===== src/rtl/avalon_mm_csr_slave.sv =====
// Avalon-MM slave exposing a bank of 32-bit control/status registers.
// Handles single and burst transfers with registered outputs and per-burst write responses.
module avalon_mm_csr_slave #(
  parameter int               DEPTH     = 16,
  parameter logic [DEPTH-1:0] RO_MASK   = '0,
  parameter int               MAX_BURST = 16
) (
  input  logic                 clock,
  input  logic                 reset_n,
  input  logic [15:0]          address,
  input  logic [3:0]           byteenable,
  input  logic                 read,
  input  logic                 write,
  input  logic [31:0]          writedata,
  input  logic [10:0]          burstcount,
  input  logic                 beginbursttransfer,
  output logic                 waitrequest,
  output logic [31:0]          readdata,
  output logic                 readdatavalid,
  output logic [1:0]           response,
  output logic                 writeresponsevalid,
  output logic [DEPTH*32-1:0]  regs_out,
  input  logic [DEPTH*32-1:0]  status_in
);

  localparam int          AW          = (DEPTH > 2) ? $clog2(DEPTH) : 1;
  localparam logic [16:0] DEPTH_W     = 17'(DEPTH);
  localparam logic [31:0] MAX_BURST_W = 32'(MAX_BURST);
  localparam logic [31:0] ERR_WORD    = 32'hDEAD_BEEF;
  localparam logic [1:0]  RESP_OKAY   = 2'b00;
  localparam logic [1:0]  RESP_SLVERR = 2'b10;

  typedef enum logic [1:0] {IDLE, WR_BURST, WR_RESP, RD_BURST} state_t;

  state_t      state_reg, state_next;
  logic [15:0] base_reg, base_next;
  logic [10:0] cnt_reg, cnt_next;
  logic [10:0] k_reg, k_next;
  logic        err_reg, err_next;
  logic        big_reg, big_next;

  logic        waitrequest_reg, waitrequest_next;
  logic [31:0] readdata_reg, readdata_next;
  logic        readdatavalid_reg, readdatavalid_next;
  logic [1:0]  response_reg, response_next;
  logic        wrespvalid_reg, wrespvalid_next;

  logic [10:0]   eff_count;
  logic          oversize;
  logic [15:0]   cur_base;
  logic [10:0]   cur_k;
  logic          cur_big;
  logic [16:0]   beat_idx;
  logic          in_range;
  logic [AW-1:0] beat_lo;
  logic          beat_ro;
  logic          wr_ok;
  logic          rd_ok;
  logic [31:0]   beat_rdata;
  logic [1:0]    beat_rresp;
  logic          last_beat;
  logic          wr_en;

  logic [31:0] regs_word   [DEPTH];
  logic [31:0] status_word [DEPTH];

  // Marker is informational; the latched burstcount alone delimits a burst.
  logic unused_ok;
  assign unused_ok = beginbursttransfer;

  assign waitrequest        = waitrequest_reg;
  assign readdata           = readdata_reg;
  assign readdatavalid      = readdatavalid_reg;
  assign response           = response_reg;
  assign writeresponsevalid = wrespvalid_reg;

  assign eff_count = (burstcount == 11'd0) ? 11'd1 : burstcount;
  assign oversize  = {21'd0, burstcount} > MAX_BURST_W;
  assign last_beat = (k_reg == (cnt_reg - 11'd1));

  // In IDLE the beat being processed is beat 0 of the incoming command.
  always_comb begin
    if (state_reg == IDLE) begin
      cur_base = address;
      cur_k    = 11'd0;
      cur_big  = oversize;
    end else begin
      cur_base = base_reg;
      cur_k    = k_reg;
      cur_big  = big_reg;
    end
  end

  assign beat_idx   = {1'b0, cur_base} + {6'd0, cur_k};
  assign in_range   = beat_idx < DEPTH_W;
  assign beat_lo    = beat_idx[AW-1:0];
  assign beat_ro    = RO_MASK[beat_lo];
  assign wr_ok      = in_range && !beat_ro && !cur_big;
  assign rd_ok      = in_range && !cur_big;
  assign beat_rdata = !rd_ok ? ERR_WORD : (beat_ro ? status_word[beat_lo] : regs_word[beat_lo]);
  assign beat_rresp = rd_ok ? RESP_OKAY : RESP_SLVERR;

  for (genvar gi = 0; gi < DEPTH; gi++) begin : g_reg
    logic [31:0] word_reg;

    always_ff @(posedge clock) begin
      if (!reset_n) begin
        word_reg <= '0;
      end else if (wr_en && (beat_lo == AW'(gi))) begin
        for (int j = 0; j < 4; j++) begin
          if (byteenable[j]) begin
            word_reg[8*j +: 8] <= writedata[8*j +: 8];
          end
        end
      end
    end

    assign regs_word[gi]          = word_reg;
    assign status_word[gi]        = status_in[32*gi +: 32];
    assign regs_out[32*gi +: 32]  = word_reg;
  end

  always_ff @(posedge clock) begin
    if (!reset_n) begin
      state_reg         <= IDLE;
      base_reg          <= '0;
      cnt_reg           <= '0;
      k_reg             <= '0;
      err_reg           <= 1'b0;
      big_reg           <= 1'b0;
      waitrequest_reg   <= 1'b0;
      readdata_reg      <= '0;
      readdatavalid_reg <= 1'b0;
      response_reg      <= RESP_OKAY;
      wrespvalid_reg    <= 1'b0;
    end else begin
      state_reg         <= state_next;
      base_reg          <= base_next;
      cnt_reg           <= cnt_next;
      k_reg             <= k_next;
      err_reg           <= err_next;
      big_reg           <= big_next;
      waitrequest_reg   <= waitrequest_next;
      readdata_reg      <= readdata_next;
      readdatavalid_reg <= readdatavalid_next;
      response_reg      <= response_next;
      wrespvalid_reg    <= wrespvalid_next;
    end
  end

  always_comb begin
    state_next         = state_reg;
    base_next          = base_reg;
    cnt_next           = cnt_reg;
    k_next             = k_reg;
    err_next           = err_reg;
    big_next           = big_reg;
    waitrequest_next   = waitrequest_reg;
    readdata_next      = readdata_reg;
    readdatavalid_next = 1'b0;
    response_next      = RESP_OKAY;
    wrespvalid_next    = 1'b0;
    wr_en              = 1'b0;

    case (state_reg)
      IDLE: begin
        // Write takes priority when both strobes are high.
        if (write && !waitrequest_reg) begin
          base_next = address;
          cnt_next  = eff_count;
          big_next  = oversize;
          k_next    = 11'd1;
          wr_en     = wr_ok;
          err_next  = !wr_ok;
          if (eff_count == 11'd1) begin
            state_next       = WR_RESP;
            wrespvalid_next  = 1'b1;
            response_next    = wr_ok ? RESP_OKAY : RESP_SLVERR;
            waitrequest_next = 1'b1;
          end else begin
            state_next = WR_BURST;
          end
        end else if (read && !waitrequest_reg) begin
          base_next          = address;
          cnt_next           = eff_count;
          big_next           = oversize;
          k_next             = 11'd1;
          readdata_next      = beat_rdata;
          response_next      = beat_rresp;
          readdatavalid_next = 1'b1;
          if (eff_count != 11'd1) begin
            state_next       = RD_BURST;
            waitrequest_next = 1'b1;
          end
        end
      end

      WR_BURST: begin
        if (write) begin
          wr_en    = wr_ok;
          err_next = err_reg || !wr_ok;
          k_next   = k_reg + 11'd1;
          if (last_beat) begin
            state_next       = WR_RESP;
            wrespvalid_next  = 1'b1;
            response_next    = (err_reg || !wr_ok) ? RESP_SLVERR : RESP_OKAY;
            waitrequest_next = 1'b1;
          end
        end
      end

      WR_RESP: begin
        state_next       = IDLE;
        waitrequest_next = 1'b0;
      end

      RD_BURST: begin
        readdata_next      = beat_rdata;
        response_next      = beat_rresp;
        readdatavalid_next = 1'b1;
        k_next             = k_reg + 11'd1;
        // waitrequest falls together with the final readdatavalid.
        if (last_beat) begin
          state_next       = IDLE;
          waitrequest_next = 1'b0;
        end
      end

      default: state_next = IDLE;
    endcase
  end

endmodule

===== config.mk =====
export PLATFORM = asap7
export DESIGN_NAME = avalon_mm_csr_slave
export DESIGN_NICKNAME = d
export VERILOG_FILES = /design/src/rtl/avalon_mm_csr_slave.sv
export SDC_FILE = /design/constraint.sdc
export NUM_CORES = 1
export LEC_CHECK = 0
export BUFFER_PORTS_ARGS = -buffer_cell BUFx2_ASAP7_75t_R
export CELL_PAD_IN_SITES_DETAIL_PLACEMENT = 1
export CELL_PAD_IN_SITES_GLOBAL_PLACEMENT = 1
export CORE_ASPECT_RATIO = 1.75
export CORE_MARGIN = 0.75
export CORE_UTILIZATION = 36
export CORNER = BC
export DETAILED_ROUTE_END_ITERATION = 6
export PLACE_DENSITY_LB_ADDON = 0.1
export SLEW_MARGIN = 40
export SYNTH_ARGS = -nofsm -noshare
export SYNTH_HDL_FRONTEND = slang
export SYNTH_SLANG_ARGS = --single-unit

===== constraint.sdc =====
# times in ps, capacitances in fF
create_clock -name clock -period 420 [get_ports clock]
set_clock_uncertainty 5 [all_clocks]
set_input_delay 84 -clock clock [delete_from_list [all_inputs] [get_ports clock]]
set_output_delay 84 -clock clock [all_outputs]
set_load 10 [all_outputs]

==> flow_metrics.tcl, run 1 <==
set metrics [dict create \
    yosysTopAreaCell "DFFHQNx1" \
    required_ps 480 \
    clock_sink_count 590 \
    final.min_clock_period_ps 420.1 \
    synth_top_area_share_pct 37.59 \
    synth_most_common_cell "OA211x2" \
    clkTransAtPathRegs_ps 20 \
    fin_total_pwr_mw 8.505 \
    use_m2_pct 33.26 \
    ant_nets 0 \
    violations "negative setup slack" \
    die_area_sq_mm 0.001385 \
    nets 4891 \
    hpwl_um 12400 \
    die_h_um 48.67 \
    outcome "complete, but fails checks" \
    crit_fanout 27 \
    die_w_um 28.45 \
    vias_per_cell 8.222 \
    syn_inst 3844 \
    hold_class "in -> reg" \
    grt_max_degree 96 \
    area.sequential_sq_um 172.0 \
    crit_buf_inv 3 \
    synth-xor-area-share_pct 1.195 \
    nFillCells 8285 \
    place_inst 4708 \
    areaGrowthSynthToFinish_pct 15.78 \
    ys_types 38 \
    grt.overflow.total 0 \
    m4_usage_pct 3.740 \
    start_util_pct 36.15 \
    max_freq_mhz 2380 \
    multi_input_area_sq_um 234.0 \
    insertedDiodeCount 0 \
    cellPowerDensity_mw_per_mm2 16050 \
    gp_congestion 0.5669 \
    synth_common_cells "OA211x2, INVx1, DFFHQNx1" \
    path_delay_family "simple AND/OR/NAND/NOR gates" \
    wire_per_inst_um 3.467 \
    io_buffer_count 614 \
    final.setup.worst_slack_ps -0.1268 \
    clock_path_buffers 3 \
    clk_latency_ps 76 \
    synthArstFlopShare_pct 0 \
    tns_ps -0.1268 \
    syn-cell-area_sq_um 457.7 \
    finalNonFillerCells 4769 \
    use_m3_pct 27.98 \
    yosys_register_bits 590 \
    maxSlewHeadroom_pct 50.50 \
    synth_fa_ha_area_share_pct 0.1880 \
    drc 0 \
    tritoncts "built" \
    synth_area_per_cell_sq_um 0.1191 \
    ys_top_cells_by_area "DFFHQNx1, OA211x2, NAND2x1" \
    max_stage_delay_ps 47 \
    core_area_sq_mm 0.001266 \
    period_share_pct 100.0 \
    num_rows 174 \
    finalHoldViolCount 0 \
    drt_iter0_markers 951 \
    cap_violations 0 \
    synth-simple-area-share_pct 18.57 \
    power_leakage_nw 388.3 \
    vias 39213 \
    peakVddDrop_v 0.007990 \
    critPathSlowestCell "DFFHQNx1" \
    crit_top_cell "OR4x1" \
    grt_pass1_vias 34593 \
    synth_compound_area_share_pct 30.68 \
    cp.arrival_ps 480 \
    rsz0062_at_grt "true" \
    finalSetupViolCount 1 \
    critPathCaptureType "flop" \
    io_pins 1129 \
    worstPathCellList "NAND2x2 > BUFx12f > AO21x1 > OA211x2 > AND4x1 > OR4x1 > OR5x1 > OR4x1 > OR4x2 > BUFx6f > BUFx6f > OR4x1 > OA211x2" \
    ys.flop_type "DFFHQNx1" \
    cts_inserted_buffers 30 \
    cts_max_level 1 \
    track_usage_pct 13.73 \
    dr.pass1.iters 4 \
    synthesis.nets 4425 \
    drt-total-wl_um 16530 \
    top_usage_layer "M2" \
    drv_slew 0 \
    ys_seq_area_share_pct 37.59 \
    clockRootBuffer "BUFx16f" \
    critical_path_class "reg -> reg" \
    final_layout_size_suffix_gt1_share_pct 43.36 \
    synth_comb_area_leader "compound AO/OA/AOI/OAI gates" \
    grt_pass1_wl_um 22960 \
    yosysWarnings 1 \
    tightest_slew_ps 158.4 \
    largest_reg_flops 512 \
    start_kind "flop" \
]
-- cells in the final DEF (no fill, tap or decap), drive strengths merged, types with 62 or more instances in the layout --
cell type,count
OR4,64
NAND2,514
AO21,393
OR3,130
AND2,62
INV,616
OA211,828
DFFHQN,590
AND3,90
BUF,850
-- final timing paths --
path	from	end	slack (ps)	depth (start not counted)
worst max-delay path	state_reg[1]	readdata[10]	-0.1	13
worst min-delay path	address[7]	base_reg[7]	23	2
worst max register to register	state_reg[1]	readdata[10]	-0.1	13
worst min register to register	readdata[14]	readdata[14]	45	2
-- final cells by class --
cell class              count  share of cell area [%]
repair buffers            799                   12.58
multi-input cells        2276                   44.16
flip-flops and latches    590                   32.47
well taps                 436                   2.399
clock inverters             4                 0.05503
inverters                 612                   5.054
tie cells                   1                0.008254
clock buffers              51                   3.283
-- metrics by stage --
stage | util [%] | setup WS [ps] | hold WS (ps) | instance area, sq um
2_1_floorplan | - | -5.042 | 41.79 | 458.9
3_3_place_gp | 40.18 | -34.05 | 43.52 | 508.7
3_5_place_dp | 40.18 | -30.05 | 44.47 | 508.7
4_1_cts | 41.60 | -2.432 | 10.84 | 526.7
5_1_grt | 41.86 | -7.745 | 17.47 | 529.9
6_report | 41.86 | -0.1268 | 22.86 | 529.9
-- where the power goes --
part / leakage [nW] / internal [mW] / switching (mW) / total [mW]
sequential: 97.2 / 2.25 / 0.0737 / 2.32
clock: 17.9 / 1.23 / 0.804 / 2.04
combinational: 273 / 1.85 / 2.30 / 4.14
-- logic make-up (layout without fill, tap and decap cells) --
family                   after synthesis  after routing
flip-flops                           590            590
buffers and inverters                977           1466
AO/OA/AOI/OAI                       1298           1298
AND/OR/NAND/NOR                      938            938
XOR/XNOR                              34             34
adder cells (fa/ha/maj)                6              6
other                                  1              1
-- worst reg2reg max path, stage delays in order, from the launching register on --
cell and delay [ps]:
DFFHQNx1 47, NAND2x2 20, BUFx12f 26, AO21x1 36, OA211x2 29, AND4x1 15, OR4x1 29, OR5x1 40
OR4x1 29, OR4x2 39, BUFx6f 20, BUFx6f 17, OR4x1 31, OA211x2 29
-- per-layer routing --
metal | up-vias | wire (um) | part of all wire, %
M7 | - | 0 | 0
M6 | 0 | 0 | 0
M5 | 2 | 298 | 1.8
M4 | 309 | 1696 | 10
M3 | 2351 | 7884 | 48
M2 | 22438 | 6652 | 40
M1 | 14113 | - | -
-- repair_timing --
action	CTS	global route
gates cloned	0	0
gates resized for setup	4	44
hold buffers	0	0
hold endpoints to repair	0	0
pin swaps	1	14
setup buffers	1	4
setup endpoints to repair	92	426
Note: power is estimated with default switching activity, not from simulation.
==> run 2, diff against run 1 <==
--- a/config.mk
+++ b/config.mk
@@ -15,2 +15,3 @@
 export DETAILED_ROUTE_END_ITERATION = 6
+export HOLD_SLACK_MARGIN = 12.0
 export PLACE_DENSITY_LB_ADDON = 0.1
--- a/constraint.sdc
+++ b/constraint.sdc
@@ -5,2 +5,2 @@
 set_output_delay 84 -clock clock [all_outputs]
-set_load 10 [all_outputs]
+set_load 1 [all_outputs]
==> flow_metrics.tcl, run 2 (synthesis gave the netlist of run 1 again) <==
set metrics [dict create \
    clock_sink_count 590 \
    clkTransAtPathRegs_ps 19 \
    die_h_um 48.67 \
    start_util_pct 36.15 \
    fin_total_pwr_mw 8.421 \
    cts_inserted_buffers 30 \
    vias_per_cell 8.231 \
    ff2ff_path_depth 13 \
    layout_commonest_cell "OA211x2" \
    max_freq_mhz 2378 \
    pwr-share-comb_pct 48.2 \
    crit_start "state_reg[1]" \
    cap_violations 0 \
    final_layout_size_suffix_gt1_share_pct 43.47 \
    max_stage_delay_ps 47 \
    hold_depth 2 \
    switchingPower_mw 3.090 \
    grt_pass1_vias 34630 \
    tritoncts "built" \
    period_share_pct 100.1 \
    r2r-start "state_reg[1]" \
    largest_reg_flops 512 \
    cts_max_level 1 \
    reg2reg_to "readdata[10]" \
    crit_top_cell "OR4x1" \
    tns_ps -0.4534 \
    hold_class "in -> reg" \
    crit_buf_inv 3 \
    power.internal_mw 5.330 \
    critPathCaptureType "flop" \
    layout_common_cells "OA211x2, BUFx2, INVx1" \
    core_area_sq_mm 0.001266 \
    place_inst 4708 \
    insertedDiodeCount 0 \
    violations "negative setup slack" \
    crit_fanout 27 \
    place_area_sq_um 508.7 \
    pwr-share-clk_pct 24.2 \
    io_buffer_count 614 \
    power_leakage_nw 388.6 \
    switching_share_pct 36.70 \
    hpwl_um 12400 \
    rsz0062_at_grt "true" \
    clock_path_buffers 3 \
    cellPowerDensity_mw_per_mm2 15870 \
    peakVddDrop_v 0.007472 \
    finalNonFillerCells 4777 \
    required_ps 480 \
    ant_nets 0 \
    outcome "complete, but fails checks" \
    clockRootBuffer "BUFx16f" \
    die_w_um 28.45 \
    areaGrowthSynthToFinish_pct 15.91 \
    rrSetupSlack_ps -0.5 \
    final.min_clock_period_ps 420.5 \
    finalHoldViolCount 0 \
    place_ws_ps -30.05 \
    critical_path_class "reg -> reg" \
    grt_max_degree 96 \
    worstPathCellList "NAND2x2 > BUFx12f > AO21x1 > OA211x2 > AND4x1 > OR4x1 > OR5x1 > OR4x1 > OR4x2 > BUFx6f > BUFx6f > OR4x1 > OA211x2" \
    final_area_sq_um 530.5 \
    tightest_slew_ps 160.7 \
    die_area_sq_mm 0.001385 \
    start_kind "flop" \
    clk_latency_ps 75 \
    drt-total-wl_um 16540 \
    gp_congestion 0.5669 \
    vias 39321 \
    grt_pass1_wl_um 22970 \
    crit_path_end "readdata[10]" \
    power.share.sequential_pct 27.6 \
    nets 4899 \
    io_pins 1129 \
    final.setup.worst_slack_ps -0.4534 \
    dr.pass1.iters 4 \
    maxSlewHeadroom_pct 49.78 \
    cp.depth 13 \
    wire_per_inst_um 3.463 \
    path_delay_family "simple AND/OR/NAND/NOR gates" \
    finalSetupViolCount 1 \
    cp.arrival_ps 480 \
    num_rows 174 \
    critPathSlowestCell "DFFHQNx1" \
    track_usage_pct 13.73 \
    grt.overflow.total 0 \
    drv_slew 0 \
    drc 0 \
    drt_iter0_markers 929 \
]
run 2: cell types whose count changed in the layout (fill, tap and decap cells not counted):
| cell | previous run | this run |
|---|---|---|
| BUFx2 | 616 | 624 |
run 2: metal layers:
metal  part of all wire [%]  wire length [um]  global-route usage, %  vias up
M1                        -                 -                      -    14129
M2                       40              6656                  33.26    22521
M3                       48              7894                  27.99     2358
M4                       10              1691                  3.740      313
M5                      1.8               299                  1.756        0
M6                        0                 0                      0        0
M7                        0                 0                      0        -
run 2: cell type report:
| cell class | instances | area, sq um |
|---|---|---|
| clock buffer | 51 | 17.39 |
| clock inverter | 4 | 0.2916 |
| fill | 8291 | 735.4 |
| inverter | 612 | 26.78 |
| multi-input combinational | 2276 | 234.0 |
| sequential | 590 | 172.0 |
| tap | 436 | 12.71 |
| tie | 1 | 0.04374 |
| timing repair buffer | 807 | 67.23 |
run 2: stage by stage:
stage,hold WS [ps],utilization [%]
4_1_cts,12.24,41.65
5_1_grt,18.92,41.90
6_report,24.38,41.90
2_1_floorplan,41.79,-
3_3_place_gp,43.52,40.18
3_5_place_dp,44.47,40.18
run 2: worst min-delay path by stage:
stage	from	endpoint
after floorplan	readdata[14]	readdata[14]
after global placement	readdata[14]	readdata[14]
after detailed placement	readdata[14]	readdata[14]
after CTS	address[9]	base_reg[9]
after global routing	address[9]	base_reg[9]
final	address[9]	base_reg[9]
run 2: timing repair:
item	4_1_cts	5_1_grt
hold buffers	8	0
gates resized for setup	4	44
setup endpoints to repair	92	426
pin swaps	1	14
hold endpoints to repair	8	0
setup buffers	1	4
run 2: power groups by stage:
stage                     combinational (mW)  sequential (mW)  clock (mW)
after global placement                  3.99             2.40           0
final                                   4.06             2.32        2.04
after floorplan                         3.33             2.39           0
after global routing                    4.23             2.32        2.10
after CTS                               4.02             2.33        2.05
after detailed placement                4.00             2.40           0
